===== src/rtl/serial_to_parallel_if.sv =====
`default_nettype none
// ============================================================================
// Module   : serial_to_parallel_if
// Brief    : Serial-in / word-out bus between a bit source and its consumer.
// Revision : 1.0 - initial release
// ============================================================================
interface serial_to_parallel_if #(
    parameter int DATA_SIZE = 64
);
    localparam int C_CNT_W = $clog2(DATA_SIZE);

    logic                 DATA;
    logic                 SHIFT_EN;
    logic                 CLEAR;
    logic                 READY;
    logic [DATA_SIZE-1:0] DATA_OUT;
    logic                 VALID;
    logic [C_CNT_W-1:0]   BIT_COUNT;
    logic                 OVERRUN;

    modport master (
        output DATA, SHIFT_EN, CLEAR, READY,
        input  DATA_OUT, VALID, BIT_COUNT, OVERRUN
    );

    modport slave (
        input  DATA, SHIFT_EN, CLEAR, READY,
        output DATA_OUT, VALID, BIT_COUNT, OVERRUN
    );
endinterface
`default_nettype wire


===== src/rtl/serial_to_parallel.sv =====
`default_nettype none
// ============================================================================
// Module   : serial_to_parallel
// Brief    : LSB-first deserializer with a double-buffered valid/ready output.
// Revision : 1.0 - initial release
// ============================================================================
module serial_to_parallel #(
    parameter int DATA_SIZE = 64
) (
    input  wire logic            CLK,
    input  wire logic            RST_N,
    serial_to_parallel_if.slave  bus
);
    localparam int                 C_CNT_W = $clog2(DATA_SIZE);
    localparam logic [C_CNT_W-1:0] C_LAST  = C_CNT_W'(DATA_SIZE - 1);

    typedef enum logic [0:0] {
        S_EMPTY = 1'b0,
        S_FULL  = 1'b1
    } hold_state_t;

    hold_state_t          r_state;
    // Only the upper DATA_SIZE-1 bits of the shift register are ever read back;
    // the bit that falls off the bottom is never needed.
    logic [DATA_SIZE-2:0] r_sr;
    logic [C_CNT_W-1:0]   r_bit_count;
    logic [DATA_SIZE-1:0] r_data_out;
    logic                 r_overrun;

    logic [DATA_SIZE-1:0] w_word;
    logic                 w_complete;
    logic                 w_pop;

    assign w_word     = {bus.DATA, r_sr};
    assign w_complete = bus.SHIFT_EN && (r_bit_count == C_LAST);
    assign w_pop      = (r_state == S_FULL) && bus.READY;

    always_ff @(posedge CLK or negedge RST_N) begin
        if (!RST_N) begin
            r_state     <= S_EMPTY;
            r_sr        <= '0;
            r_bit_count <= '0;
            r_data_out  <= '0;
            r_overrun   <= 1'b0;
        end else if (bus.CLEAR) begin
            r_state     <= S_EMPTY;
            r_sr        <= '0;
            r_bit_count <= '0;
            r_data_out  <= '0;
            r_overrun   <= 1'b0;
        end else begin
            if (bus.SHIFT_EN) begin
                r_sr        <= w_word[DATA_SIZE-1:1];
                r_bit_count <= w_complete ? '0 : r_bit_count + 1'b1;
            end
            case (r_state)
                S_EMPTY: begin
                    if (w_complete) begin
                        r_data_out <= w_word;
                        r_state    <= S_FULL;
                    end
                end
                S_FULL: begin
                    if (w_complete && w_pop) begin
                        r_data_out <= w_word;
                    end else if (w_complete) begin
                        // Consumer still owns the held word: drop the new one.
                        r_overrun  <= 1'b1;
                    end else if (w_pop) begin
                        r_state    <= S_EMPTY;
                    end
                end
                default: r_state <= S_EMPTY;
            endcase
        end
    end

    assign bus.DATA_OUT  = r_data_out;
    assign bus.VALID     = (r_state == S_FULL);
    assign bus.BIT_COUNT = r_bit_count;
    assign bus.OVERRUN   = r_overrun;
endmodule
`default_nettype wire


===== src/flat_wrapper.sv =====
// flat-port wrapper written by rule: the top's interface ports become plain ports
module serial_to_parallel_flat 
#(
    parameter int DATA_SIZE = 64
)
  (CLK, RST_N, bus_DATA, bus_SHIFT_EN, bus_CLEAR, bus_READY, bus_DATA_OUT, bus_VALID, bus_BIT_COUNT, bus_OVERRUN);
  serial_to_parallel_if #(.DATA_SIZE(DATA_SIZE)) bus_i ();
  input  wire logic CLK;
  input  wire logic RST_N;
  input wire logic [$bits(bus_i.DATA)-1:0] bus_DATA;
  input wire logic [$bits(bus_i.SHIFT_EN)-1:0] bus_SHIFT_EN;
  input wire logic [$bits(bus_i.CLEAR)-1:0] bus_CLEAR;
  input wire logic [$bits(bus_i.READY)-1:0] bus_READY;
  output wire logic [$bits(bus_i.DATA_OUT)-1:0] bus_DATA_OUT;
  output wire logic [$bits(bus_i.VALID)-1:0] bus_VALID;
  output wire logic [$bits(bus_i.BIT_COUNT)-1:0] bus_BIT_COUNT;
  output wire logic [$bits(bus_i.OVERRUN)-1:0] bus_OVERRUN;
  assign bus_i.DATA = bus_DATA;
  assign bus_i.SHIFT_EN = bus_SHIFT_EN;
  assign bus_i.CLEAR = bus_CLEAR;
  assign bus_i.READY = bus_READY;
  assign bus_DATA_OUT = bus_i.DATA_OUT;
  assign bus_VALID = bus_i.VALID;
  assign bus_BIT_COUNT = bus_i.BIT_COUNT;
  assign bus_OVERRUN = bus_i.OVERRUN;
  serial_to_parallel #(.DATA_SIZE(DATA_SIZE)) u_core (.CLK(CLK), .RST_N(RST_N), .bus(bus_i));
endmodule

===== config.mk =====
export PLATFORM = asap7
export DESIGN_NAME = serial_to_parallel_flat
export DESIGN_NICKNAME = d
export VERILOG_FILES = /design/src/rtl/serial_to_parallel_if.sv /design/src/rtl/serial_to_parallel.sv /design/src/flat_wrapper.sv
export SDC_FILE = /design/constraint.sdc
export NUM_CORES = 1
export LEC_CHECK = 0
export BUFFER_PORTS_ARGS = -buffer_cell BUFx4_ASAP7_75t_R
export CORE_AREA = 2.5 2.5 19.5 19.7
export CORNER = WC
export DETAILED_ROUTE_END_ITERATION = 12
export DIE_AREA = 0 0 22 22.2
export GPL_ROUTABILITY_DRIVEN = 0
export HOLD_SLACK_MARGIN = 12.0
export SLEW_MARGIN = 20
export SYNTH_ARGS = -nofsm -noshare
export SYNTH_HDL_FRONTEND = slang
export SYNTH_SLANG_ARGS = --single-unit

===== constraint.sdc =====
# times in ps, capacitances in fF
create_clock -name CLK -period 430 [get_ports CLK]
set_input_delay 129 -clock CLK [delete_from_list [all_inputs] [get_ports CLK]]
set_output_delay 129 -clock CLK [all_outputs]
set_load 5 [all_outputs]

# Word level (Yosys, flattened, before mapping)
# Cells that the tools add are included.
[totals]
regBits = 135
in_bits = 6
wordCells = 38
[op_classes]
n_reduce_logical = 8
eq_ne = 4
bitwise = 1
n_addsub = 1
muxes = 19
[ops]
columns = ["operator", "count"]
rows = [
  ["$mux W64", 3],
  ["$pmux W64 S2", 1],
  ["$mux W63", 2],
  ["$mux W6", 3],
  ["$mux W1", 9],
  ["$add A6 B1 Y6 const B", 1],
  ["$eq A6 B6 Y1 const B", 1],
  ["$reduce_bool A2 Y1", 3],
  ["$logic_and A1 B1 Y1", 3],
  ["$ne A3 B2 Y1 const B", 1],
  ["$ne A3 B3 Y1 const B", 1],
  ["$reduce_and A3 Y1", 1],
  ["$ne A2 B2 Y1 const B", 1],
  ["$pmux W1 S2", 1],
  ["$reduce_and A2 Y1", 1],
  ["$not A1 Y1", 1],
]

# Logic depth before layout (Yosys ltp)
# Gate-level depths: netlist of run 1.
[depth]
depth_word = 6
mapped_depth = 8
mapped_depth_nobuf = 4

# Worst setup path after synthesis of run 1
# Ideal clock, no wire load.
[synth_timing]
path_type = "register to register"
from = "register u_core.r_bit_count[5], in the netlist u_core.bus.BIT_COUNT[5]"
to = "register u_core.r_data_out[16], in the netlist u_core.bus.DATA_OUT[16]"
stages_incl_launch_ff = 7
setup_slack_ps = -6.1
setup_ps = 33.3
t_required_ps = 396.7
arrival_ps = 402.9
cell_sequence = "DFFASRHQNx1 INVx1 AND5x1 BUFx3 BUFx3 OA211x2 BUFx2"
[synth_between]
elab_chain_len = 5
[synth_rtl]
columns = ["item", "line_no", "text"]
rows = [
  ["start, declared", "serial_to_parallel.sv:26", "logic [C_CNT_W-1:0] r_bit_count;"],
  ["start signal, assigned", "serial_to_parallel.sv:54", "r_bit_count <= w_complete ? '0 : r_bit_count + 1'b1;"],
  ["$eq A6 B6 Y1 (*)", "serial_to_parallel.sv:35", "assign w_complete = bus.SHIFT_EN && (r_bit_count == C_LAST);"],
  ["$logic_and A1 B1 Y1 (*)", "serial_to_parallel.sv:35", ""],
  ["$logic_and A1 B1 Y1", "serial_to_parallel.sv:64", "if (w_complete && w_pop) begin"],
  ["$ne A3 B3 Y1 (no line)", "-", ""],
  ["$reduce_and A2 Y1 (no line) (*)", "-", ""],
  ["end signal, assigned", "serial_to_parallel.sv:59", "r_data_out <= w_word;"],
  ["end signal, assigned", "serial_to_parallel.sv:65", "r_data_out <= w_word;"],
  ["end, declared", "serial_to_parallel.sv:27", "logic [DATA_SIZE-1:0] r_data_out;"],
]
# Every way passes the cells marked *; elsewhere a longest branch is shown, timed or not.
# A chain may end at the register's enable or synchronous reset.

# Worst setup path after layout of run 1
[layout_timing]
from = "register u_core.r_bit_count[0], in the netlist u_core.bus.BIT_COUNT[0]"
to = "register u_core.r_data_out[50], in the netlist u_core.bus.DATA_OUT[50]"
# Same word-level chain as after synthesis.

==> results of run 1 <==
==> logic make-up (layout without fill, tap and decap cells) <==
family | count (synthesis) | in the layout | synth area share (%)
simple gates | 149 | 149 | 13.3
xor+xnor | 1 | 1 | 0.162
compound gates | 132 | 132 | 15.5
other cells | 1 | 135 | 0.0441
flops | 135 | 135 | 51.6
buf+inv | 291 | 289 | 19.3
==> repair_timing <==
item	CTS	global route
hold buffers	1	0
hold endpoints to repair	4	0
gates resized for setup	16	42
setup buffers	6	24
endpoints found under the setup margin	10	93
cloned	0	4
pin swaps	0	1
==> power by group <==
part	switching (mW)	internal [mW]	leakage, nW	total (mW)
clock network	0.120	0.166	98.7	0.286
registers	0.00752	0.185	258	0.193
logic	0.0316	0.0191	989	0.0517
total	0.159	0.370	1350	0.531
==> per-stage QoR <==
step,hold slack [ps],util [%]
after floorplan,100,-
after global placement,105,37.0
after detailed placement,106,37.0
after CTS,31.2,39.1
after global routing,27.4,40.2
final,34.0,40.2
==> final timing paths <==
path	startpoint	to	slack, ps	depth (start not counted)
min in group CLK	bus_CLEAR	u_core.bus.VALID	36	2
hold reg to reg	u_core.r_sr[25]	u_core.r_sr[24]	118	2
max in group asynchronous	RST_N	u_core.bus.DATA_OUT[12]	247	3
setup / recovery	u_core.bus.BIT_COUNT[0]	u_core.bus.DATA_OUT[50]	-17	6
hold / removal	RST_N	u_core.bus.DATA_OUT[34]	34	2
setup reg to reg	u_core.bus.BIT_COUNT[0]	u_core.bus.DATA_OUT[50]	-17	6
==> cells in the final DEF (no fill, tap or decap) <==
master	instances
BUFx8	2
OR2x2	2
BUFx5	2
BUFx10	20
OAI21x1	1
BUFx4	49
OR5x1	1
NOR2x1	3
AND5x2	1
TIEHIx1	135
OA21x2	2
INVx3	3
AOI21x1	1
BUFx2	38
OR3x1	2
AO21x1	1
OR4x1	2
AND3x1	4
INVx5	3
INVx4	5
BUFx3	12
OA211x2	127
NOR3x1	1
NAND2x1	129
INVx1	114
BUFx6f	15
XNOR2x2	1
OR5x2	1
BUFx4f	22
DFFASRHQNx1	135
AND2x2	3
INVx2	4
==> sequential cells by signal (all words and copies together) (netlist names) <==
| name | flops |
|---|---|
| u_core.bus.OVERRUN | 1 |
| u_core.bus.DATA_OUT | 64 |
| u_core.bus.BIT_COUNT | 6 |
| u_core.r_sr | 63 |
| u_core.bus.VALID | 1 |
==> worst max-delay path: cells and delay by family (launching register included) <==
family | cells | cell delay (ps)
flip-flops | 1 | 94
buffers and inverters | 2 | 91
AND/OR/NAND/NOR | 3 | 183
AO/OA/AOI/OAI | 1 | 41
==> per-layer routing <==
layer	share of wire (%)	routed length (um)	vias to the layer above
M1	-	-	2229
M2	41	771	3369
M3	48	888	235
M4	8.6	160	51
M5	2.2	41	0
M6	0	0	0
M7	0	0	-
==> layout make-up <==
class                   count  area [um^2]
multi-input cells         282         28.9
fillers                  1415          170
tie cells                 135         5.90
repair buffers            138         14.0
inverters                 120         5.38
clock inverters             9        0.802
well taps                 124         3.62
clock buffers              22         4.20
flip-flops and latches    135         51.2
==> reports/qor.txt, run 1 <==
result of the run: finished with violations
violations in the final reports: negative setup slack
Avg Vias per Cell: 6.10
post-detailed-route DRC marker count: 0
number of core rows: 62
per-cell routed wire length: 1.93 um
GRT M4 Usage: 2.27%
post-route minimum period: 447 ps
number of inserted diodes: 0
ys async rst share: 100%
final worst setup slack: -17.0 ps
wire length after detailed routing: 1860 um
GR Layer Usage M3: 8.55%
element type at the critical path start: register
area of the placeable core: 284 um^2
die width: 22 um
portion of the post-synthesis area used by sequential elements: 51.6%
Clk Tree Root Cell: BUFx4
pin count of the biggest net entering global routing: 61
estimated wirelength of the detail-placed design: 1210 um
highest ir drop seen on vdd: 0.00188 V
maximum frequency from static timing analysis: 2240 MHz
Static Leakage: 1350 nW
share of post-route cells with drive strength above 1: 37.1%
most used flip-flop cell after synthesis: DFFASRHQNx1
share of Yosys cell area claimed by the top area cell type: 51.6%
clock tree from TritonCTS: built
placed insts: 899
count of state elements after synthesis: 135
leading post-synthesis cells by cell area: DFFASRHQNx1 (52%), OA211x2 (15%), NAND2x1 (11%)
Clock transition at path regs: 25 ps
non-filler cells in the finished layout: 965
worst-path cell chain: BUFx2, OR3x1, OR5x2, BUFx6f, NAND2x1, OA211x2
Non-Filler Cell Area, Final: 114 um^2
slowest cell delay on critical path: 107 ps
post-synth top area cell: DFFASRHQNx1
areal power density over the cells: 4650 nW/um^2
initial core utilization: 34.9%
count of final hold-check violations: 0
post-synthesis cell type count: 23
cts bufs inserted: 17
number of global-route vias before repair: 5245
gr ovfl total: 0
Period Utilization, post-route: 104%
classification of the worst setup path: reg2reg
class of the tightest hold or removal check: in2async
Die ar.: 488 um^2
detailed-route via count: 5884
top fanout value on the critical path: 20
Setup Slack @ Placement: 0.555 ps
synth cell count leaders: DFFASRHQNx1 (135), BUFx2 (129), NAND2x1 (129), OA211x2 (127), INVx1 (120)
ANT nets after route: 0
Max Slew Vio Count: 0
Warnings, synthesis: 1
number of endpoints failing setup at the final stage: 31
unrepaired setup endpoints after global routing: yes
Post-Syn Instances: 709
Max H-tree Level: 4
Worst setup EP type: register
Post-Place Cell Area: 105 um^2
Total Routing Usage GR: 4.54%
Starting DRT DRC Count: 177
first-pass GRT wire length: 2800 um
number of detailed-routing iterations run before antenna repair: 4
synthesized area per cell: 0.140 um^2
synthesized cell area: 99.1 um^2
net count of the finished layout: 835
arrival time reported for the critical path endpoint: 538 ps
Worst Max-Slew Pin Slew: 221 ps
M2 Track Usage GR: 10.3%
endpoint required time on the critical path: 521 ps
Synth-to-Final Area Change: 15.1%
Max clock buf depth: 2
count of clock tree sinks: 135
worst skew pair latency: 124 ps
most numerous cell in the Yosys netlist: DFFASRHQNx1
number of max-cap violations: 0
Slew headroom: 30.9%
overall die height: 22.2 um
final-layout setup total negative slack: -344 ps
slowest stage cell, crit path: OR5x2
Top-Level Pins: 78
Port Buf Inserts: 77
Clock Skew: 8.54 ps
total design power: 0.531 mW
layer with the highest usage after global routing: M2
No activity file was read; power rests on OpenSTA's default activity.
==> run 2, diff against run 1 <==
- PLACE_DENSITY: unset -> 0.54
- clock period: 430 -> 520 ps (I/O delays scaled with it)
==> run 2 against run 1 <==
Against the previous run:
- global-route usage is 0.098 points lower
- critical path type is now reg2out
- clock skew is 3.1 ps higher
- power is 18% lower
- non-clock buffer count is 30 lower
- combinational power is 20% lower
- cell count is 3.2% lower
- the flow now finishes without violations
==> reports/qor.txt, run 2 (synthesis results as in run 1) <==
Total Routing Usage GR: 4.44%
count of final hold-check violations: 0
internal power component: 0.305 mW
areal power density over the cells: 3930 nW/um^2
classification of the worst setup path: reg2out
Clock transition at path regs: 24 ps
worst reg-to-reg path cell count: 5
M2 Track Usage GR: 10.1%
Avg Vias per Cell: 6.13
launch instance of the worst register-to-register path: u_core.bus.BIT_COUNT[1]
number of inserted diodes: 0
Non-Filler Cell Area, Final: 111 um^2
share of post-route cells with drive strength above 1: 34.0%
highest ir drop seen on vdd: 0.00146 V
Largest register FFs: 64
result of the run: finished clean
net count of the finished layout: 805
Reg2Reg Setup Slack: 78 ps
Starting DRT DRC Count: 180
Post-Place Cell Area: 106 um^2
Synth-to-Final Area Change: 12.4%
number of resized instances in the post-cts repair step: 0
unrepaired setup endpoints after global routing: no
number of fillers in the final layout: 1472
number of global-route vias before repair: 5096
GRT M4 Usage: 2.21%
cts bufs inserted: 17
Static Leakage: 1280 nW
relative contribution of the clock network to total power: 54.0%
Max Slew Vio Count: 0
detailed-route via count: 5725
clock tree from TritonCTS: built
RR Endpoint: u_core.bus.DATA_OUT[34]
top library cells by usage in the layout, fill and taps aside: DFFASRHQNx1 (135), TIEHIx1 (135), NAND2x1 (129)
area of the placeable core: 284 um^2
Setup Slack @ Placement: 34.7 ps
proportion of power drawn by combinational gates: 9.5%
maximum frequency from static timing analysis: 2010 MHz
routed length on M2: 736 um
overall die height: 22.2 um
endpoint required time on the critical path: 364 ps
final worst setup slack: 21.9 ps
Post-CTS Setup Bufs: 0
Worst setup EP type: output pin
number of detailed-routing iterations run before antenna repair: 5
worst skew pair latency: 126 ps
Period Utilization, post-route: 95.8%
class of the tightest hold or removal check: in2async
number of endpoints failing setup at the final stage: 0
post-detailed-route DRC marker count: 0
post-cts hold buffer count: 0
Port Buf Inserts: 77
arrival time reported for the critical path endpoint: 342 ps
initial core utilization: 34.9%
per-cell routed wire length: 1.88 um
number of max-cap violations: 0
Clock Skew: 11.7 ps
top fanout value on the critical path: 6
count of clock tree sinks: 135
first-pass GRT wire length: 2750 um
element type at the critical path start: register
Max clock buf depth: 2
pin count of the biggest net entering global routing: 95
number of core rows: 62
switching share of power: 29.9%
final-layout setup total negative slack: 0 ps
portion of total power attributed to sequential cells: 36.5%
ANT nets after route: 0
total M3 wirelength after detailed routing: 820 um
die width: 22 um
Die ar.: 488 um^2
wire length after detailed routing: 1760 um
net load switching power: 0.131 mW
gr ovfl total: 0
M4 wire length: 147 um
GR Layer Usage M3: 8.27%
Clk Tree Root Cell: BUFx4
layer with the highest usage after global routing: M2
Top-Level Pins: 78
Max H-tree Level: 4
post-route minimum period: 498 ps
Worst Max-Slew Pin Slew: 177 ps
estimated wirelength of the detail-placed design: 1230 um
Slew headroom: 44.7%
==> run 2: cell count changes in the layout (fill, tap and decap cells not counted), sizes merged <==
cell	change
BUF	-31
==> run 2: critical path: stages (launching register included) <==
cell         delay (ps)
DFFASRHQNx1          94
BUFx2                51
INVx1                25
BUFx4                47
==> run 2: cell type report <==
class | instances | area [um^2] | area share [%]
Timing Repair Buffer | 108 | 11.6 | 10.5
Multi-Input combinational cell | 282 | 28.7 | 25.8
Clock buffer | 21 | 4.16 | 3.73
Inverter | 120 | 5.31 | 4.77
Sequential cell | 135 | 51.2 | 46.0
Tap cell | 124 | 3.62 | 3.25
Tie cell | 135 | 5.90 | 5.30
Clock inverter | 9 | 0.802 | 0.720
==> run 2: layer usage <==
metal  vias to the layer above  share of wire, %
M3                         226                47
M4                          52               8.4
M5                           0               3.1
M1                        2168                 -
M6                           0                 0
M2                        3279                42
M7                           -                 0
==> run 2: worst max-delay path by stage <==
stage                                    to                     from
global route               bus_BIT_COUNT[0]  u_core.bus.BIT_COUNT[0]
detailed placement  u_core.bus.DATA_OUT[34]                bus_READY
CTS                        bus_BIT_COUNT[0]  u_core.bus.BIT_COUNT[0]
global placement    u_core.bus.DATA_OUT[33]                bus_READY
finish                     bus_BIT_COUNT[0]  u_core.bus.BIT_COUNT[0]
floorplan           u_core.bus.DATA_OUT[26]             bus_SHIFT_EN
==> run 2: power groups by stage <==
stage	Clock [mW]	Combinational (mW)	Sequential (mW)
after floorplan	0	0.0386	0.162
after global placement	0	0.0410	0.163
after detailed placement	0	0.0410	0.163
after CTS	0.241	0.0411	0.160
after global routing	0.249	0.0448	0.160
final	0.236	0.0416	0.160
==> run 2: stage by stage <==
| stage | hold slack (ps) | util (%) | cells | power [mW] |
|---|---|---|---|---|
| global placement | 113 | 37.3 | 902 | 0.204 |
| global route | 26.7 | 39.2 | 934 | 0.454 |
| floorplan | 100 | - | 843 | 0.201 |
| detailed placement | 113 | 37.3 | 902 | 0.204 |
| finish | 28.3 | 39.2 | 934 | 0.438 |
| CTS | 37.4 | 39.0 | 932 | 0.441 |
==> run 3, diff against run 2 <==
==> constraint.sdc (replaced) <==
# times in ps, capacitances in fF
create_clock -name CLK -period 520 [get_ports CLK]
set_input_delay 26 -clock CLK [delete_from_list [all_inputs] [get_ports CLK]]
set_output_delay 26 -clock CLK [all_outputs]
set_load 5 [all_outputs]
==> run 3 against run 2 <==
Against the previous run:
- sequential power hardly changed
- core utilization down 0.087 points
- critical path depth increased by 2
- setup slack gained 0.81 ps
- via count hardly changed
- combinational power about the same
- global-route usage about the same
- design area is 0.22% lower
- non-clock buffer count grew 3
- clock-buffer cell count did not move
- sequential share of layout area is 0.10 points higher
- largest cell class unchanged
- highest routed layer unchanged
==> reports/qor.txt, run 3 (synthesis results as in run 1) <==
area of the placeable core: 284 um^2
pin count of the biggest net entering global routing: 76
areal power density over the cells: 3970 nW/um^2
element type at the critical path start: register
Synth-to-Final Area Change: 12.1%
number of inserted diodes: 0
Period Utilization, post-route: 95.6%
Max Slew Vio Count: 0
Clock transition at path regs: 24 ps
count of clock tree sinks: 135
top fanout value on the critical path: 61
share of post-route cells with drive strength above 1: 34.4%
cts bufs inserted: 17
Non-Filler Cell Area, Final: 111 um^2
slowest stage cell, crit path: DFFASRHQNx1
first-pass GRT wire length: 2760 um
relative contribution of the clock network to total power: 54.3%
Avg Vias per Cell: 6.10
Starting DRT DRC Count: 228
Top-Level Pins: 78
wire length after detailed routing: 1740 um
unrepaired setup endpoints after global routing: no
number of core rows: 62
Max H-tree Level: 4
estimated wirelength of the detail-placed design: 1150 um
Worst Max-Slew Pin Slew: 223 ps
Max clock buf depth: 2
Post-CTS Setup Bufs: 0
class of the tightest hold or removal check: in2reg
number of detailed-routing iterations run before antenna repair: 4
proportion of power drawn by combinational gates: 9.4%
slowest cell delay on critical path: 128 ps
final-layout setup total negative slack: 0 ps
endpoint required time on the critical path: 610 ps
worst-path cell chain: OR3x1, OR5x1, BUFx5, NAND2x1, OA211x2
Port Buf Inserts: 77
initial core utilization: 34.9%
overall die height: 22.2 um
net count of the finished layout: 808
switching share of power: 31.0%
Largest register FFs: 64
number of global-route vias before repair: 5170
arrival time reported for the critical path endpoint: 587 ps
classification of the worst setup path: reg2reg
Hold Slack: 16.5 ps
Slew headroom: 30.2%
per-cell routed wire length: 1.86 um
net load switching power: 0.137 mW
clock tree from TritonCTS: built
ANT nets after route: 0
detailed-route via count: 5730
count of final hold-check violations: 0
maximum frequency from static timing analysis: 2010 MHz
number of endpoints failing setup at the final stage: 0
total design power: 0.441 mW
highest ir drop seen on vdd: 0.00193 V
Worst setup EP type: register
post-route minimum period: 497 ps
Clock Skew: 8.02 ps
Die ar.: 488 um^2
Post-Place Cell Area: 104 um^2
Clk Tree Root Cell: BUFx4
worst skew pair latency: 123 ps
internal power component: 0.303 mW
result of the run: finished clean
number of max-cap violations: 0
post-cts hold buffer count: 18
Total Routing Usage GR: 4.47%
post-detailed-route DRC marker count: 0
die width: 22 um
gr ovfl total: 0
portion of total power attributed to sequential cells: 36.4%
Static Leakage: 1240 nW
top library cells by usage in the layout, fill and taps aside: DFFASRHQNx1 (135), TIEHIx1 (135), NAND2x1 (129)
[run 3: worst max-delay path: cells and delay by family, from the launching register on]
family          cells  cell delay [ps]
simple gates        3              178
flops               1              128
compound gates      1               46
buf+inv             1               74
[run 3: metal layers]
layer | share of wire [%] | wire [um] | track usage, % | vias to the layer above
M7 | 0 | 0 | 0 | -
M1 | - | - | - | 2176
M6 | 0 | 0 | 0 | 0
M4 | 7.9 | 138 | 2.27 | 50
M5 | 2.1 | 36 | 0.985 | 0
M2 | 42 | 737 | 10.1 | 3302
M3 | 48 | 831 | 8.54 | 202
[run 3: power by group through the flow]
stage                     Combinational [mW]  Clock [mW]  Sequential, mW
final                                 0.0413       0.239           0.160
after global routing                  0.0448       0.252           0.161
after CTS                             0.0415       0.243           0.160
after detailed placement              0.0395           0           0.164
after global placement                0.0395           0           0.164
after floorplan                       0.0386           0           0.162
[run 3: worst paths after layout]
path                                         start                      end  slack (ps)  cells past startpoint
max reg2reg                u_core.bus.BIT_COUNT[0]  u_core.bus.DATA_OUT[54]          23                      5
max                        u_core.bus.BIT_COUNT[0]  u_core.bus.DATA_OUT[54]          23                      5
min                                   bus_SHIFT_EN          u_core.r_sr[22]          16                      4
min in group asynchronous                    RST_N           u_core.r_sr[5]          21                      6
max in group asynchronous                    RST_N  u_core.bus.DATA_OUT[12]         343                      7
min reg2reg                u_core.bus.BIT_COUNT[5]  u_core.bus.BIT_COUNT[5]         114                      2
[run 3: metrics by stage]
step                      cells  setup slack [ps]  util (%)
after detailed placement    888              48.4      36.7
after global placement      888              51.4      36.7
after CTS                   938              42.0      39.1
after global routing        939              12.0      39.1
final                       939              22.7      39.1
after floorplan             843              83.9         -
[run 3: cell type report]
cell class	instances	area (um^2)
timing repair buffer	111	10.9
tap	124	3.62
sequential	135	51.2
clock inverter	11	1.47
clock buffer	21	4.02
fill	1489	173
inverter	120	5.31
tie	135	5.90
multi-input combinational	282	28.7
